**config.mk**
```make
export PLATFORM = asap7
export DESIGN_NAME = hazard_ctrl
export DESIGN_NICKNAME = d
export VERILOG_FILES = /design/src/rtl/hazard_ctrl.sv
export SDC_FILE = /design/constraint.sdc
export NUM_CORES = 1
export LEC_CHECK = 0
export ABC_AREA = 0
export BUFFER_PORTS_ARGS = -buffer_cell BUFx2_ASAP7_75t_R
export CORE_UTILIZATION = 56
export CORNER = TC
export DETAILED_ROUTE_END_ITERATION = 8
export PLACE_DENSITY_LB_ADDON = 0.05
export SLEW_MARGIN = 20
export SYNTH_ARGS = -nofsm -noshare
export SYNTH_HDL_FRONTEND = slang
export SYNTH_SLANG_ARGS = --single-unit
```
**constraint.sdc**
```tcl
# times in ps, capacitances in fF
create_clock -name clk -period 780 [get_ports clk]
set_clock_uncertainty 5 [all_clocks]
set_input_delay 0 -clock clk [delete_from_list [all_inputs] [get_ports clk]]
set_output_delay 0 -clock clk [all_outputs]
set_load 0.5 [all_outputs]
```
**src/rtl/hazard_ctrl.sv**
```systemverilog
// Pipeline hazard controller: tracks in-flight producer destinations, selects forwarded operands,
// and (with HAZARD_LOAD_USE_STALL_EN defined) inserts a one-cycle load-use stall.
module hazard_ctrl #(
    parameter  int DW    = 16,
    parameter  int AW    = 3,
    parameter  int DEPTH = 2,
    localparam int IW    = 4 + 4*AW
) (
    input  logic                clk,
    input  logic                rst,
    input  logic [IW-1:0]       instr,
    input  logic                instr_valid,
    input  logic                flush,
    input  logic [DEPTH*DW-1:0] stage_res,
    output logic                fwd_op1_sel,
    output logic                fwd_op2_sel,
    output logic [DW-1:0]       fwd_op1,
    output logic [DW-1:0]       fwd_op2,
    output logic                fwd_wdata_sel,
    output logic [DW-1:0]       fwd_wdata,
    output logic                stall
);

    // Handshake: instr is consumed on a rising edge only when instr_valid=1 and stall=0;
    // while stall=1 the ID stage must hold and re-present the same instr next cycle.

    logic [3:0]    opcode;
    logic [AW-1:0] rs, rt, rd;
    logic          unused_low_bits;

    assign opcode          = instr[IW-1 -: 4];
    assign rs              = instr[IW-5 -: AW];
    assign rt              = instr[IW-5-AW -: AW];
    assign rd              = instr[IW-5-2*AW -: AW];
    assign unused_low_bits = ^instr[AW-1:0];

    logic          use_rs;
    logic          use_rt_op2;
    logic          use_rt_wd;
    logic          has_dest;
    logic [AW-1:0] dest;

    always_comb begin
        use_rs     = 1'b0;
        use_rt_op2 = 1'b0;
        use_rt_wd  = 1'b0;
        has_dest   = 1'b0;
        dest       = '0;
        case (opcode)
            4'd0: begin
                use_rs     = 1'b1;
                use_rt_op2 = 1'b1;
                has_dest   = 1'b1;
                dest       = rd;
            end
            4'd1, 4'd3: begin
                use_rt_op2 = 1'b1;
                has_dest   = 1'b1;
                dest       = rs;
            end
            4'd4: begin
                use_rs   = 1'b1;
                has_dest = 1'b1;
                dest     = rt;
            end
            4'd5: begin
                use_rs    = 1'b1;
                use_rt_wd = 1'b1;
            end
            4'd6: begin
                use_rs     = 1'b1;
                use_rt_op2 = 1'b1;
            end
            default: begin
            end
        endcase
    end

    // Producer tracker: index 0 is stage 1 (youngest).
    logic [DEPTH-1:0] trk_valid;
    logic [AW-1:0]    trk_dest [DEPTH];

    // Returns {hit, data}; the lowest stage index that matches wins.
    function automatic logic [DW:0] lookup(input logic [AW-1:0] src);
        logic [DW:0] r;
        r = '0;
        for (int k = DEPTH-1; k >= 0; k--) begin
            if (trk_valid[k] && (trk_dest[k] == src) && (src != '0))
                r = {1'b1, stage_res[k*DW +: DW]};
        end
        return r;
    endfunction

    logic          stall_c;

`ifdef HAZARD_LOAD_USE_STALL_EN
    typedef enum logic {
        IDLE  = 1'b0,
        STALL = 1'b1
    } state_t;

    state_t           state;
    state_t           state_nxt;
    logic [DEPTH-1:0] trk_load;
    logic             dec_load;
    logic             load_use;

    assign dec_load = (opcode == 4'd4);

    // Only stage 1 can hold a load whose data is not yet available.
    assign load_use = instr_valid && trk_valid[0] && trk_load[0] &&
                      ((use_rs && (rs == trk_dest[0])) ||
                       ((use_rt_op2 || use_rt_wd) && (rt == trk_dest[0])));

    always_ff @(posedge clk) begin
        if (rst)
            state <= IDLE;
        else
            state <= state_nxt;
    end

    always_comb begin
        state_nxt = state;
        stall_c   = 1'b0;
        case (state)
            IDLE: begin
                if (load_use && !flush && !rst) begin
                    stall_c   = 1'b1;
                    state_nxt = STALL;
                end
            end
            STALL: begin
                state_nxt = IDLE;
            end
            default: begin
                state_nxt = IDLE;
            end
        endcase
    end

    always_ff @(posedge clk) begin
        if (rst || flush) begin
            trk_load <= '0;
        end else begin
            trk_load[0] <= dec_load && !stall_c;
            for (int k = 1; k < DEPTH; k++)
                trk_load[k] <= trk_load[k-1];
        end
    end
`else
    assign stall_c = 1'b0;
`endif

    assign stall = stall_c;

    logic          take;
    logic          new_valid;
    logic [DW:0]   op1_lk, op2_lk, wd_lk;
    logic          op1_sel_d, op2_sel_d, wd_sel_d;

    assign take      = instr_valid && !flush && !stall_c;
    assign new_valid = take && has_dest && (dest != '0);

    assign op1_lk    = lookup(rs);
    assign op2_lk    = lookup(rt);
    assign wd_lk     = op2_lk;

    assign op1_sel_d = take && use_rs     && op1_lk[DW];
    assign op2_sel_d = take && use_rt_op2 && op2_lk[DW];
    assign wd_sel_d  = take && use_rt_wd  && wd_lk[DW];

    always_ff @(posedge clk) begin
        if (rst || flush) begin
            trk_valid <= '0;
            for (int k = 0; k < DEPTH; k++)
                trk_dest[k] <= '0;
        end else begin
            trk_valid[0] <= new_valid;
            trk_dest[0]  <= dest;
            for (int k = 1; k < DEPTH; k++) begin
                trk_valid[k] <= trk_valid[k-1];
                trk_dest[k]  <= trk_dest[k-1];
            end
        end
    end

    // Data outputs are zeroed whenever the matching select is low.
    always_ff @(posedge clk) begin
        if (rst) begin
            fwd_op1_sel   <= 1'b0;
            fwd_op2_sel   <= 1'b0;
            fwd_wdata_sel <= 1'b0;
            fwd_op1       <= '0;
            fwd_op2       <= '0;
            fwd_wdata     <= '0;
        end else begin
            fwd_op1_sel   <= op1_sel_d;
            fwd_op2_sel   <= op2_sel_d;
            fwd_wdata_sel <= wd_sel_d;
            fwd_op1       <= op1_sel_d ? op1_lk[DW-1:0] : '0;
            fwd_op2       <= op2_sel_d ? op2_lk[DW-1:0] : '0;
            fwd_wdata     <= wd_sel_d  ? wd_lk[DW-1:0]  : '0;
        end
    end

endmodule

```
# --- Word level (Yosys, flattened, before mapping) ---
# Memory sizes are Yosys's and may differ from the RTL's.
# Index checks and enable logic that the tools add are counted.
word_totals:
  mem_bits_rw: 6
  in_bits: 52
  register_bits: 53
  mem_count: 1
mem_list:
  columns: ["name", "words", "word_bits", "rd", "rd_ports_with_merged_regs", "write_ports", "line_no", "rtl"]
  rows:
  - ["trk_dest", 2, 3, 2, 0, 2, "81", "logic [AW-1:0] trk_dest [DEPTH];"]
op_classes:
  bitwise_logic: 5
  n_mux: 14
  n_reduce_logical: 30
  eq_ne: 9
ops:
  columns: ["cell", "n"]
  rows:
  - ["$mux 17", 4]
  - ["$logic_and 1x1->1", 17]
  - ["$eq 3x3->1", 4]
  - ["$eq 4x3->1 const B", 3]
  - ["$reduce_or 4->1", 3]
  - ["$pmux 3 s3", 1]
  - ["$reduce_bool 3->1", 3]
  - ["$reduce_or 2->1", 4]
  - ["$mux 1", 7]
  - ["$mux 3", 2]
  - ["$eq 4x1->1 const B", 1]
  - ["$eq 4x2->1 const B", 1]
  - ["$logic_not 4->1", 1]
  - ["$not 1->1", 3]
  - ["$or 1x1->1", 2]
  - ["$logic_not 1->1", 1]
  - ["$logic_or 1x1->1", 1]

# --- Depth between registers and ports, before layout ---
# Gate-level depths: netlist of the first run.
# An unclocked memory read counts as a cell.
logic_depth:
  ltp_word: 9
  mapped_depth: 8

# --- Worst setup path before layout of the first run ---
# OpenSTA, ideal clock, no wires.
synth_timing:
  kind: "flip-flop to flip-flop"
  start: "memory trk_dest[0][1]"
  end: "register fwd_op2[10]"
  t_arrival_ps: 249.1
  slack_ps: 511.6
  required_time_ps: 760.7
  stages_incl_launch_ff: 9
  setup_time_ps: 14.3
  synth_period_minus_slack_ps: 268.4
  cell_sequence: "DFFHQNx1 XNOR2x1 OR3x1 BUFx6f NOR2x2 OA211x2 BUFx6f BUFx12f AND2x4"
synth_lines:
  columns: ["element", "line_no", "rtl"]
  rows:
  - ["from (decl)", "81", null]
  - ["to (signal assigned)", "201", "fwd_op2 <= op2_sel_d ? op2_lk[DW-1:0] : '0;"]
  - ["to (decl)", "18", "output logic [DW-1:0] fwd_op2,"]

==> key figures, run 1 <==
Outcome
  • Outcome: complete, no violations

Critical path
  • CP Capture Type: register
  • CP max FO: 18
  • CP Class: register to register
  • Buffers & Inverters on Critical Path: 0
  • Worst EP arrival: 430 ps
  • Cell family with most CP delay: simple AND/OR/NAND/NOR gates
  • CP cell instances: XNOR2x1 -> OR3x1 -> NOR2x2 -> OA211x2 -> AND2x2
  • CP Data Required Time: 832 ps
  • Critical Path Max Stage Delay: 79 ps
  • CP max stage cell: OA211x2
  • Crit path launch type: register

Run
  • Max_cap viols: 0

Power
  • Static leakage: 57.17 nW
  • PD cells: 3393 nW/um^2
  • VDD IR max: 0.001297 V

Synth
  • Avg Inst Size Synth: 0.1263 sq um
  • Distinct cells, synth: 29
  • Mapped Nets: 371
  • Synth Register Bits: 59
  • Cell area after synthesis: 40.30 sq um
  • Mapped Cells: 319
  • Register area share after synthesis: 0.4269
  • YS warnings: 1

STA
  • TNS Setup: 0 ps
  • Crit path time final: 378.5 ps
  • Final setup violation count: 0
  • Setup ws final: 401.5 ps
  • F_max: 2642 MHz
  • RSZ-0062 raised after global routing: no
  • Hold Fails Final Rpt: 0
  • Slew @ Worst Pin: 225.5 ps
  • Slew margin rel.: 0.2954
  • Fin crit share: 0.4853
  • Max Slew Vio Count: 0

Routing
  • TritonRoute pass-1 iters: 4
  • Vias/cell: 5.577
  • Starting DRT DRC Count: 61
  • DR DRC count: 0
  • Vias: 3,346
  • Total Routed Length: 883 um
  • DRT antenna net count: 0
  • Wirelength per Cell: 1.472 um

Floorplanning
  • Cell Rows: 31
  • Die X: 10.48 um
  • Die height: 10.48 um
  • Die area: 109.9 sq um
  • Core area: 70.51 sq um
  • I/O pin total: 104
  • Initial core utilization: 0.5715

Placed design
  • Post-Place Cells: 465
  • Post-DP HPWL: 575.9 um
  • Final Wtd Congestion: 0.5377
  • Number of port buffers: 99
  • Place WS: 414.8 ps

Cells and area
  • Synthesis-to-layout area growth: 44.97%
  • Finished Layout Cells: 600
  • Ant. Diodes: 0
  • Share of cells above drive strength 1: 0.5706
  • NumNets Final: 586
  • Multi-input logic area: 17.86 sq um
  • Register Area: 17.20 sq um
  • Filler cell count: 343

Global routing
  • First-pass GRT wire length: 1386 um
  • Total track usage: 0.09662
  • Gr ovfl total: 0
  • Vias in the first global route: 3,345
  • Largest net degree at the start of global routing: 34

Clocking
  • Clock tree from TritonCTS: built
  • Skew-Pair Late Insertion Delay: 62 ps
  • H-tree level count: 3
  • Num CTS Buffers: 9
  • CTS clk-pin slew, worst paths: 32 ps
  • CTS Buffer Depth: 2
  • Post-CTS Setup Bufs: 0
  • CTS root buffer: BUFx2
  • Clock Sinks: 59

Min path
  • Hold WC Path Type: primary input to register
==> worst min-delay path, stage by stage <==
cell	delay, ps
BUFx2	15
BUFx2	18
OA21x2	16
AO22x1	19
AND2x2	18
==> synth_stat cells, drive strengths merged <==
master  count  area (sq um)
BUF        15         1.910
OR2         2        0.1750
OA211       3        0.3499
OR3        20         1.750
AOI21      19         2.216
XNOR2       5        0.8311
AO22       19         2.493
NOR2        8        0.7582
XOR2        3        0.4811
DFFHQN     59         17.20
AND4        3        0.3208
OAI21       1        0.1166
AND3        3        0.2624
AND2       40         4.024
OA21       18         1.837
AO21        5        0.4520
TIELO       1       0.04374
INV        75         3.281
NAND2      19         1.662
MAJ         1        0.1312
==> sequential cells by signal, indices dropped and copies added (netlist names) <==
signal	cells
trk_dest	6
trk_valid	2
fwd_wdata_sel	1
fwd_op1_sel	1
fwd_op2_sel	1
fwd_op1	16
fwd_op2	16
fwd_wdata	16
==> cell usage in the layout (no fill, tap or decap), drive strengths merged <==
cell | netlist | routed
TIELO | 1 | 1
BUF | 15 | 234
AO21 | 5 | 5
OR3 | 20 | 20
OA21 | 18 | 18
AND3 | 3 | 3
INV | 75 | 75
OR2 | 2 | 2
NOR2 | 8 | 8
OAI21 | 1 | 1
XNOR2 | 5 | 5
OA211 | 3 | 3
AOI21 | 19 | 19
MAJ | 1 | 1
AND4 | 3 | 3
AO22 | 19 | 19
DFFHQN | 59 | 59
NAND2 | 19 | 19
XOR2 | 3 | 3
AND2 | 40 | 40
==> routing by layer <==
layer | global-route usage | up-vias | routed length, um
M4 | 0.04262 | 65 | 95
M5 | 0.04130 | 2 | 52
M2 | 0.1794 | 1662 | 295
M3 | 0.2072 | 205 | 439
M7 | 0 | - | 0
M1 | - | 1412 | -
M6 | 0 | 0 | 0
==> final timing paths <==
kind	startpoint	end	slack, ps	depth (start not counted)
min	stage_res[19]	fwd_wdata[3]$_SDFF_PP0_	1	5
min reg2reg	trk_valid[0]$_SDFF_PP0_	trk_valid[1]$_SDFF_PP0_	56	1
max	trk_dest[0][1]$_SDFF_PP0_	fwd_op2[5]$_SDFF_PP0_	401	5
max reg2reg	trk_dest[0][1]$_SDFF_PP0_	fwd_op2[5]$_SDFF_PP0_	401	5
==> logic make-up (layout without fill, tap and decap cells) <==
group,Yosys count,count (layout),share of synthesized area
DFF,59,59,0.4269
other,1,1,0.001085
adders and majority gates,1,1,0.003256
xor gates and xnor gates,8,8,0.03256
and+or+nand+nor,95,95,0.2221
buffers and inverters,90,309,0.1288
AOI/OAI and AO/OA,65,65,0.1852
==> metrics by stage <==
step | hold slack, ps | total power, mW | cell area, sq um | util
final | 1.324 | 0.1982 | 58.42 | 0.8286
after global routing | 0.6508 | 0.2014 | 58.42 | 0.8286
after CTS | -21.36 | 0.1962 | 57.11 | 0.8100
after detailed placement | 16.68 | 0.1061 | 47.41 | 0.6725
after global placement | 16.77 | 0.1060 | 47.41 | 0.6725
after floorplan | -2.950 | 0.09992 | 40.30 | -
==> layout make-up <==
type | instances | area share
tie | 1 | 0.0007487
multi-input combinational | 169 | 0.3057
sequential | 59 | 0.2945
timing repair buffer | 219 | 0.2733
inverter | 75 | 0.05615
clock buffer | 15 | 0.03868
tap | 62 | 0.03095
==> timing repair <==
| item | CTS | global route |
|---|---|---|
| hold endpoints to repair | 57 | 22 |
| hold buffers | 102 | 18 |
| resized for setup | 0 | 0 |
==> report_power, final <==
part | switching, mW | internal [mW]
Clock | 0.0336 | 0.0552
Sequential | 0.000167 | 0.0890
Combinational | 0.00776 | 0.0126
Note: power is estimated with default switching activity, not from simulation.
==> run 2: changes to the inputs <==
Settings changed: ABC_AREA 0 to 1, CORE_UTILIZATION 56 to 48.
Clock period 780 ps to 310 ps, I/O delays scaled along.
==> run 2 against run 1 <==
Global-route usage fell by 1.2 points. Critical path type unchanged. Wire length rose by 11%. Setup slack got worse by 390 ps. Largest cell class unchanged. Critical endpoint is now fwd_op2[9]$_SDFF_PP0_. Sequential power rose to 2.5 times the previous value. Total power rose by 120%.
==> key figures, run 2 <==
Outcome
  • Outcome: complete, no violations

Critical path
  • Worst EP arrival: 352 ps
  • CP cell instances: XNOR2x2 -> NOR2x2 -> INVx2 -> NOR3x1 -> AOI21x1 -> BUFx2 -> NOR2x2
  • Flop2flop setup slack: 15 ps
  • CP max FO: 16
  • CP Class: register to register
  • Worst Setup EP: fwd_op2[9]$_SDFF_PP0_
  • Worst r2r src: trk_dest[0][2]$_SDFF_PP0_
  • Crit path launch type: register
  • Critical Path Max Stage Delay: 73 ps
  • CP Capture Type: register
  • Worst reg2reg path depth: 7
  • Cell family with most CP delay: buffers and inverters
  • CP Depth: 7
  • Buffers & Inverters on Critical Path: 2
  • Crit-path most repeated cell: NOR2x2
  • CP Data Required Time: 367 ps
  • Worst r2r dst: fwd_op2[9]$_SDFF_PP0_
  • Crit path launch: trk_dest[0][2]$_SDFF_PP0_
  • CP max stage cell: DFFHQNx1

Routing
  • DR DRC count: 0
  • Wirelength per Cell: 1.435 um
  • Vias: 3,566
  • TritonRoute pass-1 iters: 3
  • Vias/cell: 5.244
  • DRT antenna net count: 0
  • Total Routed Length: 976 um
  • Starting DRT DRC Count: 27

Synth
  • Synth area leaders: DFFHQNx1, NOR3x1, AOI21x1
  • Mapped Cells: 368
  • Ys async rst share: 0
  • Distinct cells, synth: 28
  • Post-synthesis simple-gate area fraction: 0.3738
  • Register area share after synthesis: 0.3589
  • Most frequent cells after synthesis: INVx1, DFFHQNx1, AOI21x1
  • Compound-gate portion of the synthesized area: 0.1064
  • Synth Flop Type: DFFHQNx1
  • Main combinational cell family by area after synthesis: simple AND/OR/NAND/NOR gates
  • Mapped Nets: 420
  • Synth Register Bits: 59
  • Cell taking the most area after synthesis: DFFHQNx1
  • Top-count cell post-synth: INVx1
  • Avg Inst Size Synth: 0.1303 sq um
  • Cell area after synthesis: 47.94 sq um
  • Area share of fa/ha/maj cells after synthesis: 0
  • Post-synthesis xor/xnor area fraction: 0.04075
  • YS warnings: 1
  • Share of the synthesized area in the top cell type: 0.3589

Clocking
  • Post-CTS Setup Bufs: 0
  • CTS clk-pin slew, worst paths: 40 ps
  • Num CTS Buffers: 9
  • CTS root buffer: BUFx2
  • CTS resizes: 0
  • Clock Sinks: 59
  • Clock tree from TritonCTS: built
  • CTS Hold Buffers Added: 111
  • H-tree level count: 3
  • Skew-Pair Late Insertion Delay: 63 ps
  • CTS Buffer Depth: 2

Floorplanning
  • Initial core utilization: 0.4964
  • Die height: 11.99 um
  • Die X: 11.99 um
  • Die area: 143.8 sq um
  • I/O pin total: 104
  • Cell Rows: 36
  • Core area: 96.58 sq um

Cells and area
  • Ant. Diodes: 0
  • NumNets Final: 655
  • Commonest non-fill, non-tap cell in the layout: BUFx2
  • Share of cells above drive strength 1: 0.4885
  • Biggest regs: fwd_op1 x16, fwd_op2 x16, fwd_wdata x16
  • Synthesis-to-layout area growth: 41.88%
  • Most frequent cells in the layout: BUFx2, INVx1, DFFHQNx1
  • Final instance area: 68.02 sq um

Placed design
  • Final Wtd Congestion: 0.5241
  • Placed inst area: 57.20 sq um
  • Number of port buffers: 99
  • Post-DP HPWL: 696.4 um

Global routing
  • Gr ovfl total: 0
  • Vias in the first global route: 3,592
  • Total track usage: 0.08510
  • Largest net degree at the start of global routing: 18
  • First-pass GRT wire length: 1605 um

STA
  • Slew margin rel.: 0.6074
  • F_max: 3389 MHz
  • Fin crit share: 0.9518
  • Final setup violation count: 0
  • RSZ-0062 raised after global routing: no
  • Max Slew Vio Count: 0
  • Hold Fails Final Rpt: 0
  • Crit path time final: 295.1 ps
  • Slew @ Worst Pin: 125.6 ps
  • TNS Setup: 0 ps

Power
  • Static leakage: 58.43 nW
  • PD cells: 6334 nW/um^2
  • VDD IR max: 0.002370 V
  • Power Total: 0.4308 mW

Min path
  • Hold WC Path Type: primary input to register
  • Hold Path Depth: 6

Run
  • Max_cap viols: 0
[run 2: changes by cell type after synthesis, moves of 5 or more]
cell,previous run,this run
AO22x1,19,0
AND2x4,9,0
AOI21x1,19,38
AND2x2,31,3
NOR3x1,0,32
INVx1,75,96
NOR2x1,7,26
NAND3x1,0,20
NOR2x2,1,20
OR3x1,20,2
OA21x2,18,0
INVx2,0,5
NAND2x1,19,26
[run 2: how the worst min path moves through the flow]
stage                        from                      to
detailed placement  stage_res[14]  fwd_op1[14]$_SDFF_PP0_
global placement     stage_res[5]   fwd_op1[5]$_SDFF_PP0_
global route        stage_res[17]   fwd_op2[1]$_SDFF_PP0_
CTS                 stage_res[31]  fwd_op1[15]$_SDFF_PP0_
finish              stage_res[10]  fwd_op1[10]$_SDFF_PP0_
floorplan           stage_res[10]  fwd_op1[10]$_SDFF_PP0_
[run 2: cells by family after synthesis]
logic type | count (synthesis)
other | 1
AND/OR/NAND/NOR | 139
flip-flops | 59
buffers and inverters | 114
AO/OA/AOI/OAI | 43
XOR/XNOR | 12
[run 2: through the flow]
| step | std cells | util | hold WS [ps] | worst slack (ps) |
|---|---|---|---|---|
| after global routing | 680 | 0.7043 | 1.164 | 6.226 |
| final | 680 | 0.7043 | 1.690 | 14.94 |
| after global placement | 537 | 0.5922 | 25.30 | 38.11 |
| after detailed placement | 537 | 0.5922 | 25.86 | 33.94 |
| after floorplan | 368 | - | 4.714 | 33.13 |
| after CTS | 664 | 0.6922 | -26.65 | 18.20 |
[run 2: final cells by class]
cell class              count  area [sq um]
clock inverters             6        0.7873
repair buffers            236         17.53
well taps                  72         2.100
fillers                   518         28.56
flip-flops and latches     59         17.20
multi-input cells         194         24.98
inverters                 102         4.607
clock buffers              10        0.7727
tie cells                   1       0.04374
[run 2: worst min-delay path, stage by stage]
cell and delay, ps:
BUFx2 15, BUFx2 17, BUFx2 19, NAND2x1 12
BUFx2 19, AOI21x1 9
[run 2: where the power goes]
part | internal (mW) | switching (mW) | leakage (nW)
Sequential | 0.224 | 0.000473 | 12.9
Combinational | 0.0315 | 0.0318 | 44.1
Clock | 0.0463 | 0.0970 | 1.46
Total | 0.301 | 0.129 | 58.4
[run 2: metal layers]
| layer | vias up | GRT usage | routed length, um |
|---|---|---|---|
| M7 | - | 0 | 0 |
| M6 | 0 | 0 | 0 |
| M5 | 0 | 0.03171 | 49 |
| M4 | 53 | 0.03258 | 66 |
| M3 | 151 | 0.1742 | 470 |
| M2 | 1798 | 0.1759 | 390 |
| M1 | 1564 | - | - |
==> run 3: changes to the inputs <==
Settings changed: BUFFER_PORTS_ARGS -buffer_cell BUFx2_ASAP7_75t_R to not set, CORE_UTILIZATION 48 to 57, CTS_CLUSTER_SIZE set to 14, DONT_BUFFER_PORTS set to 1, SLEW_MARGIN 20 to not set.
==> run 3 against run 2 <==
The flow now finishes with violations (hold timing). Global-route usage is 0.66 points higher. Count of clock-buffer cells in the layout unchanged. Non-clock buffer count is 11 lower. Sequential share of layout area is 0.32 points higher. Cell count is 2.5% lower. Register-to-register slack got worse by 5 ps. Sequential power about the same. Cell area fell by 1.2%. Largest cell class unchanged. Largest power group unchanged.
==> key figures, run 3 (synthesis gave the netlist of run 2 again) <==
Outcome
  • Outcome: complete, but fails checks
  • Failing checks: hold timing

Routing
  • DRT antenna net count: 0
  • Starting DRT DRC Count: 49
  • Vias/cell: 5.659
  • Vias: 3,752
  • Total Routed Length: 1035 um
  • Wirelength per Cell: 1.561 um
  • DR DRC count: 0
  • TritonRoute pass-1 iters: 3

Floorplanning
  • Die height: 11.17 um
  • Die X: 11.17 um
  • Initial core utilization: 0.5896
  • Die area: 124.8 sq um
  • Core area: 81.31 sq um
  • Cell Rows: 33
  • I/O pin total: 104

Global routing
  • First-pass GRT wire length: 1442 um
  • Vias in the first global route: 3,214
  • Gr ovfl total: 0
  • Total track usage: 0.09174
  • Largest net degree at the start of global routing: 18

STA
  • Setup ws final: 9.522 ps
  • Max Slew Vio Count: 0
  • RSZ-0062 raised after global routing: no
  • WHS: -18.64 ps
  • Slew @ Worst Pin: 123.6 ps
  • TNS Setup: 0 ps
  • Fin crit share: 0.9693
  • Hold Fails Final Rpt: 15
  • Slew margin rel.: 0.6137
  • Final setup violation count: 0
  • Crit path time final: 300.5 ps
  • F_max: 3328 MHz

Placed design
  • Number of port buffers: 0
  • Place WS: 36.04 ps
  • Post-DP HPWL: 628.6 um
  • Final Wtd Congestion: 0.5406
  • Post-Place Cells: 433

Cells and area
  • Synthesis-to-layout area growth: 40.12%
  • Commonest non-fill, non-tap cell in the layout: BUFx2
  • Ant. Diodes: 0
  • Share of cells above drive strength 1: 0.4791
  • Most frequent cells in the layout: BUFx2, INVx1, DFFHQNx1
  • Finished Layout Cells: 663
  • Biggest regs: fwd_op1 x16, fwd_op2 x16, fwd_wdata x16
  • NumNets Final: 644

Clocking
  • CTS clk-pin slew, worst paths: 38 ps
  • CTS root buffer: BUFx2
  • Clock tree from TritonCTS: built
  • Skew-Pair Late Insertion Delay: 65 ps
  • Clock Sinks: 59
  • Num CTS Buffers: 9
  • CTS Buffer Depth: 2
  • H-tree level count: 3

Power
  • Power Total: 0.4344 mW
  • VDD IR max: 0.002175 V
  • Static leakage: 59.46 nW
  • PD cells: 6467 nW/um^2

Critical path
  • CP Data Required Time: 356 ps
  • Flop2flop setup slack: 10 ps
  • CP Capture Type: register
  • Crit path launch type: register
  • Worst EP arrival: 347 ps
  • CP Class: register to register
  • CP max FO: 6

Min path
  • Hold WC Path Type: primary input to register

Run
  • Max_cap viols: 0
-- run 3: cell count changes in the layout (fill, tap and decap cells not counted), sizes merged --
cell  previous run  this run
BUF            246       235
-- run 3: what timing repair did --
action | in CTS | in global routing
hold endpoints to repair | 59 | 40
endpoints found under the setup margin | 0 | 8
hold buffers | 102 | 111
gates resized for setup | 0 | 2
setup buffers | 0 | 1
-- run 3: through the flow --
stage / instance area, sq um / util / hold slack (ps)
CTS: 58.96 / 0.7251 / -67.79
detailed placement: 49.89 / 0.6136 / 5.852
floorplan: 47.94 / - / 4.714
finish: 67.17 / 0.8261 / -18.64
global route: 67.17 / 0.8261 / -21.91
global placement: 49.89 / 0.6136 / 5.551
-- run 3: report_power, final --
group	switching (mW)	internal [mW]	total, mW
clock network	0.100	0.0538	0.154
logic	0.0290	0.0274	0.0565
registers	0.000415	0.224	0.224
-- run 3: worst paths after layout --
kind,start,end,cells after the start
max,trk_dest[0][0]$_SDFF_PP0_,fwd_wdata[1]$_SDFF_PP0_,9
min,stage_res[5],fwd_op1[5]$_SDFF_PP0_,5
max reg2reg,trk_dest[0][0]$_SDFF_PP0_,fwd_wdata[1]$_SDFF_PP0_,9
min reg2reg,trk_valid[0]$_SDFF_PP0_,trk_valid[1]$_SDFF_PP0_,1
-- run 3: final cells by class --
type                    instances  area (sq um)
multi-input cells             194         24.98
clock buffers                  10        0.8602
flip-flops and latches         59         17.20
tie cells                       1       0.04374
well taps                      66         1.925
inverters                     102         4.636
clock inverters                 6        0.7727
repair buffers                225         16.75
fillers                       363         14.14
-- run 3: critical path, cell delays in order, from the launching register on --
cell	delay (ps)
DFFHQNx1	73
XNOR2x2	46
NOR2x2	18
NAND3x2	12
AOI21x1	26
NAND2x2	12
BUFx2	31
BUFx3	30
NOR2x1	12
BUFx2	19
-- run 3: layer usage --
metal | vias up | wire [um] | GRT usage
M1 | 1540 | - | -
M2 | 1951 | 383 | 0.1885
M3 | 199 | 509 | 0.1774
M4 | 62 | 90 | 0.03929
M5 | 0 | 51 | 0.04585
M6 | 0 | 0 | 0
M7 | - | 0 | 0
